<file path="src/rtl/ram_writer_if.sv">
// Write-side bus for ram_writer: valid/ready handshake carrying burst flag, address and data.
interface ram_writer_if #(
    parameter int unsigned AW = 2,
    parameter int unsigned DW = 2
);
    logic          wr_valid;
    logic          wr_ready;
    logic          wr_burst;
    logic [AW-1:0] wr_addr;
    logic [DW-1:0] wr_data;

    modport master (output wr_valid, wr_burst, wr_addr, wr_data, input wr_ready);
    modport slave  (input wr_valid, wr_burst, wr_addr, wr_data, output wr_ready);
endinterface

</file>
<file path="src/rtl/ram_writer.sv">
// ram_writer: write controller plus DEPTH x DW register array with a combinational read port.
// Single writes or DEPTH-beat wrapping bursts are accepted over a valid/ready handshake.
// Optional macro RAM_WRITER_STATS_EN adds o_wr_count, a saturating count of accepted beats.
module ram_writer #(
    parameter int unsigned AW = 2,
    parameter int unsigned DW = 2
) (
    input  logic          i_clk,
    input  logic          i_rst,
    ram_writer_if.slave   wr_if,
    output logic          o_busy,
    output logic          o_done,
`ifdef RAM_WRITER_STATS_EN
    output logic [7:0]    o_wr_count,
`endif
    input  logic [AW-1:0] i_rd_addr,
    output logic [DW-1:0] o_rd_data_c
);
    localparam int unsigned DEPTH = 2 ** AW;
    localparam int unsigned BW    = AW + 1;

    typedef enum logic [1:0] {
        S_IDLE  = 2'd0,
        S_BURST = 2'd1,
        S_DONE  = 2'd2
    } state_t;

    state_t        r_state;
    state_t        w_state_nxt;
    logic          r_ready;
    logic          r_busy;
    logic          r_done;
    logic          w_ready_nxt;
    logic          w_busy_nxt;
    logic          w_done_nxt;
    logic [DW-1:0] r_mem [DEPTH];
    logic [AW-1:0] r_addr_ctr;
    logic [BW-1:0] r_beat_ctr;
    logic          w_xfer;
    logic          w_last_beat;
    logic [AW-1:0] w_wr_addr;

    assign w_xfer         = wr_if.wr_valid && r_ready;
    assign w_last_beat    = (r_beat_ctr == BW'(DEPTH - 1));
    assign w_wr_addr      = (r_state == S_BURST) ? r_addr_ctr : wr_if.wr_addr;
    assign wr_if.wr_ready = r_ready;
    assign o_busy         = r_busy;
    assign o_done         = r_done;
    assign o_rd_data_c    = r_mem[i_rd_addr];

    // State register; handshake/status outputs are registered from the next state.
    always_ff @(posedge i_clk) begin
        if (i_rst) begin
            r_state <= S_IDLE;
            r_ready <= 1'b1;
            r_busy  <= 1'b0;
            r_done  <= 1'b0;
        end else begin
            r_state <= w_state_nxt;
            r_ready <= w_ready_nxt;
            r_busy  <= w_busy_nxt;
            r_done  <= w_done_nxt;
        end
    end

    // Next-state decode: the burst ends on the transfer that is beat number DEPTH.
    always_comb begin
        w_state_nxt = r_state;
        case (r_state)
            S_IDLE: begin
                if (w_xfer) begin
                    w_state_nxt = wr_if.wr_burst ? S_BURST : S_DONE;
                end
            end
            S_BURST: begin
                if (w_xfer && w_last_beat) begin
                    w_state_nxt = S_DONE;
                end
            end
            S_DONE:  w_state_nxt = S_IDLE;
            default: w_state_nxt = S_IDLE;
        endcase
    end

    // Output decode from the state being entered.
    always_comb begin
        w_ready_nxt = 1'b1;
        w_busy_nxt  = 1'b0;
        w_done_nxt  = 1'b0;
        case (w_state_nxt)
            S_BURST: w_busy_nxt = 1'b1;
            S_DONE: begin
                w_ready_nxt = 1'b0;
                w_busy_nxt  = 1'b1;
                w_done_nxt  = 1'b1;
            end
            default: ;
        endcase
    end

    // Storage array and burst address/beat counters.
    always_ff @(posedge i_clk) begin
        if (i_rst) begin
            for (int unsigned i = 0; i < DEPTH; i++) begin
                r_mem[i] <= '0;
            end
            r_addr_ctr <= '0;
            r_beat_ctr <= '0;
        end else if (w_xfer) begin
            r_mem[w_wr_addr] <= wr_if.wr_data;
            if (r_state == S_IDLE) begin
                if (wr_if.wr_burst) begin
                    r_addr_ctr <= AW'(wr_if.wr_addr + 1'b1);
                    r_beat_ctr <= BW'(1);
                end
            end else begin
                r_addr_ctr <= AW'(r_addr_ctr + 1'b1);
                r_beat_ctr <= BW'(r_beat_ctr + 1'b1);
            end
        end
    end

`ifdef RAM_WRITER_STATS_EN
    logic [7:0] r_wr_count;

    assign o_wr_count = r_wr_count;

    // Saturating count of accepted beats.
    always_ff @(posedge i_clk) begin
        if (i_rst) begin
            r_wr_count <= 8'd0;
        end else if (w_xfer && (r_wr_count != 8'hFF)) begin
            r_wr_count <= 8'(r_wr_count + 1'b1);
        end
    end
`endif
endmodule
</file>
<file path="src/flat_wrapper.sv">
// flat-port wrapper written by rule: the top's interface ports become plain ports
module ram_writer_flat 
#(
    parameter int unsigned AW = 2,
    parameter int unsigned DW = 2
)
  (i_clk, i_rst, o_busy, o_done, i_rd_addr, o_rd_data_c, wr_if_wr_valid, wr_if_wr_burst, wr_if_wr_addr, wr_if_wr_data, wr_if_wr_ready);
  ram_writer_if #(.AW(AW), .DW(DW)) wr_if_i ();
  input  logic i_clk;
  input  logic i_rst;
  output logic o_busy;
  output logic o_done;
  input  logic [AW-1:0] i_rd_addr;
  output logic [DW-1:0] o_rd_data_c;
  input wire logic [$bits(wr_if_i.wr_valid)-1:0] wr_if_wr_valid;
  input wire logic [$bits(wr_if_i.wr_burst)-1:0] wr_if_wr_burst;
  input wire logic [$bits(wr_if_i.wr_addr)-1:0] wr_if_wr_addr;
  input wire logic [$bits(wr_if_i.wr_data)-1:0] wr_if_wr_data;
  output wire logic [$bits(wr_if_i.wr_ready)-1:0] wr_if_wr_ready;
  assign wr_if_i.wr_valid = wr_if_wr_valid;
  assign wr_if_i.wr_burst = wr_if_wr_burst;
  assign wr_if_i.wr_addr = wr_if_wr_addr;
  assign wr_if_i.wr_data = wr_if_wr_data;
  assign wr_if_wr_ready = wr_if_i.wr_ready;
  ram_writer #(.AW(AW), .DW(DW)) u_core (.i_clk(i_clk), .i_rst(i_rst), .wr_if(wr_if_i), .o_busy(o_busy), .o_done(o_done), .i_rd_addr(i_rd_addr), .o_rd_data_c(o_rd_data_c));
endmodule
</file>
<file path="config.mk">
export PLATFORM = asap7
export DESIGN_NAME = ram_writer_flat
export DESIGN_NICKNAME = d
export VERILOG_FILES = /design/src/rtl/ram_writer_if.sv /design/src/rtl/ram_writer.sv /design/src/flat_wrapper.sv
export SDC_FILE = /design/constraint.sdc
export NUM_CORES = 1
export LEC_CHECK = 0
export BUFFER_PORTS_ARGS = -buffer_cell BUFx3_ASAP7_75t_R
export CORE_ASPECT_RATIO = 1.1
export CORE_MARGIN = 1.2
export CORE_UTILIZATION = 40
export CORNER = BC
export CTS_CLUSTER_DIAMETER = 5
export DETAILED_ROUTE_END_ITERATION = 16
export HOLD_SLACK_MARGIN = 8.0
export SETUP_SLACK_MARGIN = 40.0
export SLEW_MARGIN = 15
export SYNTH_ARGS = -nofsm -noshare
export SYNTH_HDL_FRONTEND = slang
export SYNTH_SLANG_ARGS = --single-unit
</file>
<file path="constraint.sdc">
# times in ps, capacitances in fF
create_clock -name i_clk -period 490 [get_ports i_clk]
set_clock_uncertainty 20 [all_clocks]
set_input_delay 98 -clock i_clk [delete_from_list [all_inputs] [get_ports i_clk]]
set_output_delay 98 -clock i_clk [all_outputs]
set_load 2 [all_outputs]
</file>
==> impl_metrics.toml, run 1 <==
[logic_synthesis]
synthCells = 126
syn-num-nets = 136
synth_area_leaders = "DFFHQNx1 (32%), OR2x2 (6.8%), OA211x2 (6.1%), AO221x1 (5.7%), OAI21x1 (5.3%)"
synth_top_area_frac = 0.322
synth_seq_cells = 17
syn_avg_cell_area_um2 = 0.122
yosys-top-cells-count = "DFFHQNx1 (17), INVx1 (17), OR2x2 (12)"
ys_seq_area_frac = 0.322
syn-cell-area_um2 = 15.4
synth_warnings = 1
synth_area_leader_cell = "DFFHQNx1"
synth_cell_types = 26
synth_async_sr_flop_share = 0
synth_ff_type = "DFFHQNx1"

[sta]
maxSlewHeadroom = 0.816
drv_slew = 0
rsz0062_at_grt = "no"
tightest_slew_ps = 58.8
timing.fmax_mhz = 3400
hold_violations = 0
fin_crit_ps = 294
finalSetupViolations = 0
period_share = 0.600
fin_tns_setup_ps = 0

[clock_tree]
tritoncts = "done"
cts_max_path_buffers = 2
postCtsSetupRepairBufs = 0
cts_htree_levels = 1
clk_pin_slew_ps = 21
cts.sinks = 17
worstSkewPairLatency_ps = 33
ctsHoldBuffers = 0
cts_resized = 0
root_buffer = "BUFx2"
cts_made_buffers = 3

[floorplan]
fp.dieArea_um2 = 74.1
core_area_um2 = 36.2
io-pin-count = 15
rows = 23
die_h_um = 8.91
initial_core_util = 0.426
die_w_um = 8.32

[grt]
grt_max_degree = 16
grt_pass1_vias = 1072
gr-usage-all-layers = 0.0480
grt_pass1_wl_um = 452
gr-total-overflow = 0
busiest_layer = "M3"
use_m2 = 0.0907
grt_util_m4 = 0.0157
grtUsagem3 = 0.102

[critical_path]
crit_fanout = 8
cp_common_cell = "BUFx3"
worstSetupPathType = "input port to primary output"
cp-start-kind = "input port"
cp_data_required_time_ps = 372
cpMaxStageDelayCell = "OA211x2"
worstPathArrival_ps = 176
critPathCaptureType = "primary output"
max_stage_delay_ps = 25
cp_cell_sequence = "BUFx3 -> NAND2x1 -> OA211x2 -> AO21x1 -> BUFx3"

[final_layout]
seq_area_um2 = 4.96
area_delta_synth_final_pct = 15.6
fill_cells = 205
multi_input_area_um2 = 9.04
drive_gt1_frac = 0.388
nNetsFinal = 150
antenna-diode-count = 0

[drt]
viasPerCell = 5.78
vias = 1070
drcViolationCount = 0
drtIter0Drc = 28
postRouteAntennaNets = 0
routed_wl_um = 261
wl_per_cell_um = 1.41
drt_pass1_iterations = 4

[placed_design]
io_buffers = 14
hpwlAfterDp_um = 215
gp_congestion = 0.458

[min_path]
holdCritPathClass = "register to register"

[power_and_ir_drop]
powerDensity_mw_per_mm2 = 6380
total_power_mw = 0.114
p_leak_nw = 10.8
peakVddDrop_uv = 2760

[run]
max-cap-violations = 0

[outcome]
status = "finished, final reports clean"
==> cell type report <==
cell class	instances	share of cell area
inverters	20	0.0540
flip-flops and latches	17	0.278
repair buffers	14	0.0687
multi-input cells	84	0.507
well taps	46	0.0753
clock buffers	4	0.0164
==> final timing paths <==
check / start / to / slack (ps) / depth (start not counted)
min reg2reg: u_core.r_addr_ctr[0]$_SDFFE_PP0P_ / u_core.r_addr_ctr[0]$_SDFFE_PP0P_ / 31 / 1
max reg2reg: u_core.r_state[0]$_SDFF_PP0_ / u_core.r_mem[0][0]$_SDFFCE_PN0P_ / 302 / 4
max: i_rd_addr[1] / o_rd_data_c[0] / 196 / 5
min: u_core.r_addr_ctr[0]$_SDFFE_PP0P_ / u_core.r_addr_ctr[0]$_SDFFE_PP0P_ / 31 / 1
==> sequential cells by signal, indices dropped and copies added, names as in the netlist <==
register / cells
u_core.r_addr_ctr: 2
u_core.wr_if.wr_ready: 1
u_core.o_busy: 1
u_core.o_done: 1
u_core.r_state: 1
u_core.r_mem: 8
u_core.r_beat_ctr: 3
==> logic make-up (layout without fill, tap and decap cells) <==
logic type,count (synthesis),count (layout),synth area share
AOI/OAI and AO/OA,42,42,0.337
and+or+nand+nor,41,41,0.239
buffers and inverters,25,38,0.0918
DFF,17,17,0.322
xor gates and xnor gates,1,1,0.0104
==> metal layers <==
layer | wire [µm] | share of wire
M7 | 0 | 0
M6 | 0 | 0
M5 | 12 | 0.046
M4 | 16 | 0.061
M3 | 137 | 0.52
M2 | 94 | 0.36
==> critical path, delay by kind of cell <==
family                 cells  cell delay, ps
and+or+nand+nor            1               7
AOI/OAI and AO/OA          2              41
buffers and inverters      2              29
==> report_power, final <==
part	leakage (nW)	internal [mW]	switching [mW]
Combinational	7.93	0.0129	0.0139
Clock	0.174	0.0109	0.0167
Sequential	2.74	0.0558	0.00340
Total	10.8	0.0796	0.0340
==> placed cells by master, fill, tap and decap left out, types with 2 or more instances in the layout <==
| master | Yosys | layout |
|---|---|---|
| NOR2x1 | 6 | 6 |
| OR3x1 | 4 | 4 |
| BUFx3 | 1 | 14 |
| DFFHQNx1 | 17 | 17 |
| INVx1 | 17 | 17 |
| OAI21x1 | 7 | 7 |
| AND2x2 | 7 | 7 |
| AO221x1 | 6 | 6 |
| OA211x2 | 8 | 8 |
| AOI221x1 | 2 | 2 |
| OR2x2 | 12 | 12 |
| OA21x2 | 4 | 4 |
| AOI22x1 | 3 | 3 |
| AOI211x1 | 2 | 2 |
| BUFx2 | 3 | 4 |
| AND3x1 | 2 | 2 |
| INVx3 | 3 | 3 |
| NAND2x1 | 7 | 7 |
| AOI21x1 | 2 | 2 |
| AO21x1 | 7 | 7 |
==> metrics by stage <==
| stage | util | setup slack, ps | cell area, µm² | hold slack [ps] | instances |
|---|---|---|---|---|---|
| 2_1_floorplan | - | 204 | 15.4 | 27.4 | 126 |
| 3_3_place_gp | 0.484 | 197 | 17.5 | 29.5 | 181 |
| 3_5_place_dp | 0.484 | 196 | 17.5 | 30.6 | 181 |
| 4_1_cts | 0.492 | 196 | 17.8 | 31.0 | 185 |
| 5_1_grt | 0.492 | 193 | 17.8 | 33.6 | 185 |
| 6_report | 0.492 | 196 | 17.8 | 30.7 | 185 |
No activity file was read; power rests on OpenSTA's default activity.
==> inputs of run 2 (changes only) <==
--- a/config.mk
+++ b/config.mk
@@ -5,6 +5,7 @@
 export SDC_FILE = /design/constraint.sdc
 export NUM_CORES = 1
 export LEC_CHECK = 0
+export ABC_AREA = 1
 export BUFFER_PORTS_ARGS = -buffer_cell BUFx3_ASAP7_75t_R
 export CORE_ASPECT_RATIO = 1.1
 export CORE_MARGIN = 1.2
==> constraint.sdc (replaced) <==
# times in ps, capacitances in fF
create_clock -name i_clk -period 246 [get_ports i_clk]
set_clock_uncertainty 20 [all_clocks]
set_input_delay 49.2 -clock i_clk [delete_from_list [all_inputs] [get_ports i_clk]]
set_output_delay 49.2 -clock i_clk [all_outputs]
set_load 2 [all_outputs]
==> impl_metrics.toml, run 2 <==
[final_layout]
stdcell_count = 192
area_delta_synth_final_pct = 15.5
reg_top3 = "u_core.r_mem x8, u_core.r_beat_ctr x3, u_core.r_addr_ctr x2"
final_common_cell = "DFFHQNx1"
final_cell_mix = "DFFHQNx1 (17), OAI21x1 (16), BUFx3 (16), INVx1 (15), AO21x1 (12)"
largest-register = "u_core.r_mem"
nNetsFinal = 155
antenna-diode-count = 0
largest_reg_flops = 8
drive_gt1_frac = 0.326

[power_and_ir_drop]
p_int_mw = 0.162
p_comb_frac = 0.284
p_leak_nw = 11.2
peakVddDrop_uv = 2190
powerDensity_mw_per_mm2 = 12800
power_frac_clock = 0.228
power.switching_mw = 0.0822
swShare = 0.337
seq_power_share = 0.488

[min_path]
holdCritPathClass = "input port to register"

[placed_design]
gp_congestion = 0.470
post-place-ws_ps = 46.1
io_buffers = 14
hpwlAfterDp_um = 221
placed_cells = 187

[floorplan]
fp.dieArea_um2 = 78.1
io-pin-count = 15
initial_core_util = 0.423
die_w_um = 8.54
core_area_um2 = 39.2
rows = 24
die_h_um = 9.15

[logic_synthesis]
synth_ff_type = "DFFHQNx1"
syn-cell-area_um2 = 16.6
ys_seq_area_frac = 0.299
synth_most_common_cell = "DFFHQNx1"
syn_avg_cell_area_um2 = 0.131
syn-num-nets = 137
synth_area_leaders = "DFFHQNx1 (30%), OAI21x1 (11%), NAND3x1 (9.7%), AO21x1 (6.3%), AOI21x1 (5.6%)"
yosys-top-cells-count = "DFFHQNx1 (17), OAI21x1 (16), INVx1 (15)"
synth_area_leader_cell = "DFFHQNx1"
synthCells = 127
synth_warnings = 1
synth_seq_cells = 17
synth_cell_types = 26
synth_async_sr_flop_share = 0
synth_top_area_frac = 0.299

[sta]
finalSetupViolations = 0
fin_tns_setup_ps = 0
period_share = 0.833
timing.fmax_mhz = 4880
hold_violations = 0
tightest_slew_ps = 68.9
layout_setup_ws_ps = 41.0
rsz0062_at_grt = "yes"
drv_slew = 0
maxSlewHeadroom = 0.785
fin_crit_ps = 205

[clock_tree]
cts_made_buffers = 3
clk_pin_slew_ps = 23
cts_htree_levels = 1
worstSkewPairLatency_ps = 33
cts.sinks = 17
tritoncts = "done"
cts_max_path_buffers = 2
root_buffer = "BUFx2"

[drt]
drcViolationCount = 0
m2_length_um = 104
wl_per_cell_um = 1.34
drt_pass1_iterations = 2
routed_wl_um = 258
wl_m4_um = 13
vias = 1062
viasPerCell = 5.53
drtIter0Drc = 31
dr_wl_m3_um = 126
postRouteAntennaNets = 0

[grt]
gr-usage-all-layers = 0.0458
gr-total-overflow = 0
grt_pass1_vias = 1080
grt_pass1_wl_um = 459
grt_max_degree = 10

[run]
max-cap-violations = 0

[critical_path]
worstPathArrival_ps = 136
critPathCaptureType = "primary output"
cp-start-kind = "register"
worstSetupPathType = "register to primary output"
crit_fanout = 2
cp_data_required_time_ps = 177

[outcome]
status = "finished, final reports clean"
-- run 2: metal layers --
layer,part of all wire,GRT usage
M2,0.40,0.0992
M3,0.49,0.0872
M4,0.050,0.0160
M5,0.054,0.0207
M6,0,0
M7,0,0
-- run 2: final timing paths --
| path | start | endpoint | slack, ps | cells after the start |
|---|---|---|---|---|
| min reg2reg | u_core.r_mem[1][1]$_SDFFCE_PN0P_ | u_core.r_mem[1][1]$_SDFFCE_PN0P_ | 16 | 1 |
| max reg2reg | u_core.r_state[0]$_SDFF_PP0_ | u_core.r_mem[0][1]$_SDFFCE_PN0P_ | 51 | 6 |
| max | u_core.r_mem[0][1]$_SDFFCE_PN0P_ | o_rd_data_c[1] | 41 | 4 |
| min | wr_if_wr_data[1] | u_core.r_mem[2][1]$_SDFFCE_PN0P_ | 14 | 3 |
-- run 2: critical path, stage by stage (launching register included) --
cell and delay [ps]:
DFFHQNx1 46, AO21x1 19, AO21x1 17, NAND2x1 8, BUFx3 14
-- run 2: kinds of logic after synthesis --
kind of cell / Yosys count / synth area share
AOI/OAI and AO/OA: 43 / 0.276
DFF: 17 / 0.299
and+or+nand+nor: 42 / 0.311
xor gates and xnor gates: 1 / 0.00967
buffers and inverters: 24 / 0.104
-- run 2: cell type report --
| type | instances | area [µm²] |
|---|---|---|
| sequential | 17 | 4.96 |
| clock buffer | 4 | 0.292 |
| multi-input combinational | 86 | 9.90 |
| fill | 218 | 20.0 |
| tap | 48 | 1.40 |
| inverter | 21 | 1.20 |
| timing repair buffer | 16 | 1.40 |
-- run 2: stage by stage --
| stage | hold slack, ps | util | power [mW] | area, µm² |
|---|---|---|---|---|
| after floorplan | 13.4 | - | 0.181 | 16.6 |
| after global placement | 15.3 | 0.479 | 0.192 | 18.8 |
| after detailed placement | 15.4 | 0.479 | 0.193 | 18.8 |
| after CTS | 13.9 | 0.486 | 0.245 | 19.1 |
| after global routing | 13.6 | 0.488 | 0.253 | 19.1 |
| final | 14.4 | 0.488 | 0.244 | 19.1 |
-- run 2: what timing repair did --
| item | 4_1_cts | 5_1_grt |
|---|---|---|
| hold buffers | 0 | 0 |
| setup buffers | 0 | 1 |
| gates resized for setup | 0 | 0 |
| setup endpoints to repair | 0 | 2 |
-- run 2: power groups by stage --
stage	logic (mW)	registers, mW	clock network (mW)
4_1_cts	0.0696	0.119	0.0561
3_5_place_dp	0.0694	0.123	0
6_report	0.0692	0.119	0.0557
3_3_place_gp	0.0688	0.123	0
5_1_grt	0.0730	0.120	0.0602
2_1_floorplan	0.0600	0.121	0
==> inputs of run 3 (changes only) <==
==> constraint.sdc (replaced) <==
# times in ps, capacitances in fF
create_clock -name i_clk -period 190 [get_ports i_clk]
set_clock_uncertainty 20 [all_clocks]
set_input_delay 38 -clock i_clk [delete_from_list [all_inputs] [get_ports i_clk]]
set_output_delay 38 -clock i_clk [all_outputs]
set_load 2 [all_outputs]
==> impl_metrics.toml, run 3 (same netlist as run 2, synthesis figures left out) <==
[final_layout]
nNetsFinal = 176
drive_gt1_frac = 0.461
largest_reg_flops = 8
fill_cells = 220
final_cell_mix = "BUFx3 (27), OAI21x1 (16), DFFHQNx1 (16), INVx1 (13), AO21x1 (12)"
area_delta_synth_final_pct = 31.3
reg_top3 = "u_core.r_mem x8, u_core.r_beat_ctr x3, u_core.r_addr_ctr x2"
largest-register = "u_core.r_mem"
final_common_cell = "BUFx3"
antenna-diode-count = 0
fin_util = 0.555

[drt]
routed_wl_um = 286
drt_pass1_iterations = 2
drtIter0Drc = 7
viasPerCell = 5.37
wl_per_cell_um = 1.34
vias = 1143
postRouteAntennaNets = 0
drcViolationCount = 0

[critical_path]
worstPathArrival_ps = 131
crit_fanout = 2
reg2reg_from = "u_core.o_done$_SDFF_PP0_"
critPathCaptureType = "primary output"
rr_endpoint = "u_core.r_mem[2][1]$_SDFFCE_PN0P_"
reg2reg_depth = 8
worstSetupPathType = "register to primary output"
cp-start-kind = "register"
cp_data_required_time_ps = 132
rrSetupSlack_ps = 13

[min_path]
worstHoldStart = "wr_if_wr_burst"
holdCritPathClass = "input port to register"
whs_path_depth = 3
min_to = "u_core.r_state[0]$_SDFF_PP0_"

[floorplan]
die_h_um = 9.15
initial_core_util = 0.423
core_area_um2 = 39.2
io-pin-count = 15
rows = 24
die_w_um = 8.54
fp.dieArea_um2 = 78.1

[clock_tree]
root_buffer = "BUFx2"
worstSkewPairLatency_ps = 33
tritoncts = "done"
cts_max_path_buffers = 2
cts.sinks = 17
cts_made_buffers = 3
cts_htree_levels = 1
clk_pin_slew_ps = 23

[sta]
period_share = 0.994
fin_crit_ps = 189
hold_violations = 0
rsz0062_at_grt = "yes"
maxSlewHeadroom = 0.844
timing.fmax_mhz = 5300
finalSetupViolations = 0
tightest_slew_ps = 50.0
drv_slew = 0

[power_and_ir_drop]
p_leak_nw = 14.3
powerDensity_mw_per_mm2 = 15800
peakVddDrop_uv = 2550
total_power_mw = 0.343

[grt]
grt_pass1_wl_um = 498
gr-usage-all-layers = 0.0506
grt_pass1_vias = 1163
grt_max_degree = 10
gr-total-overflow = 0

[placed_design]
io_buffers = 14
hpwlAfterDp_um = 226
gp_congestion = 0.472

[run]
max-cap-violations = 0

[outcome]
status = "finished, final reports clean"
-- run 3: changes by cell type in the layout (fill, tap and decap cells not counted), moves of 2 or more --
cell / previous run / this run
BUFx3: 16 / 27
BUFx6f: 0 / 7
BUFx2: 4 / 7
NAND2x1: 8 / 6
INVx1: 15 / 13
NOR2x1: 8 / 6
NOR2x2: 2 / 4
NAND2x2: 4 / 6
-- run 3: metal layers --
layer  wire length, µm  GRT usage
M7                   0          0
M6                   0          0
M5                  11     0.0196
M4                  11     0.0154
M3                 155      0.106
M2                 107      0.103
-- run 3: how the worst max path moves through the flow --
stage                     slack [ps]                    startpoint                                end
after detailed placement          13                  i_rd_addr[0]                     o_rd_data_c[0]
after global routing              -7  u_core.r_mem[3][1]$_DFFE_PP_                     o_rd_data_c[1]
after global placement            15      u_core.o_done$_SDFF_PP0_  u_core.r_addr_ctr[1]$_SDFFE_PP0P_
after floorplan                   20      u_core.o_done$_SDFF_PP0_   u_core.r_mem[2][0]$_SDFFCE_PN0P_
final                              1  u_core.r_mem[3][1]$_DFFE_PP_                     o_rd_data_c[1]
after CTS                       -0.3  u_core.r_mem[3][1]$_DFFE_PP_                     o_rd_data_c[1]
-- run 3: critical path, cell delays in order (launching register included) --
cell and delay, ps:
DFFHQNx1 41, AO21x1 17, AO21x1 17, NAND2x1 8, BUFx3 14
-- run 3: repair_timing --
item	CTS	global route
hold buffers	3	0
gates resized for setup	7	2
hold endpoints to repair	7	0
pin swaps	20	9
setup endpoints to repair	21	21
setup buffers	12	4
-- run 3: area by class of cell --
cell class,instances,area (µm²),share of cell area
tap,48,1.40,0.0643
multi-input combinational,86,10.3,0.472
clock buffer,4,0.292,0.0134
sequential,17,4.97,0.228
inverter,21,1.24,0.0569
timing repair buffer,37,3.60,0.165
-- run 3: through the flow --
step / std cells / hold slack, ps / TNS [ps] / cell area [µm²] / setup WS, ps
after floorplan: 127 / 13.4 / 0 / 16.7 / 20.0
after global placement: 190 / 14.8 / 0 / 19.3 / 15.2
after detailed placement: 190 / 14.8 / 0 / 19.3 / 13.5
after CTS: 209 / 10.1 / -0.339 / 21.3 / -0.339
after global routing: 213 / 10.0 / -11.6 / 21.8 / -6.73
final: 213 / 11.3 / 0 / 21.8 / 1.18
-- run 3: power by group --
part | internal, mW | switching, mW
sequential | 0.145 | 0.00715
clock | 0.0282 | 0.0446
combinational | 0.0545 | 0.0633
total | 0.228 | 0.115
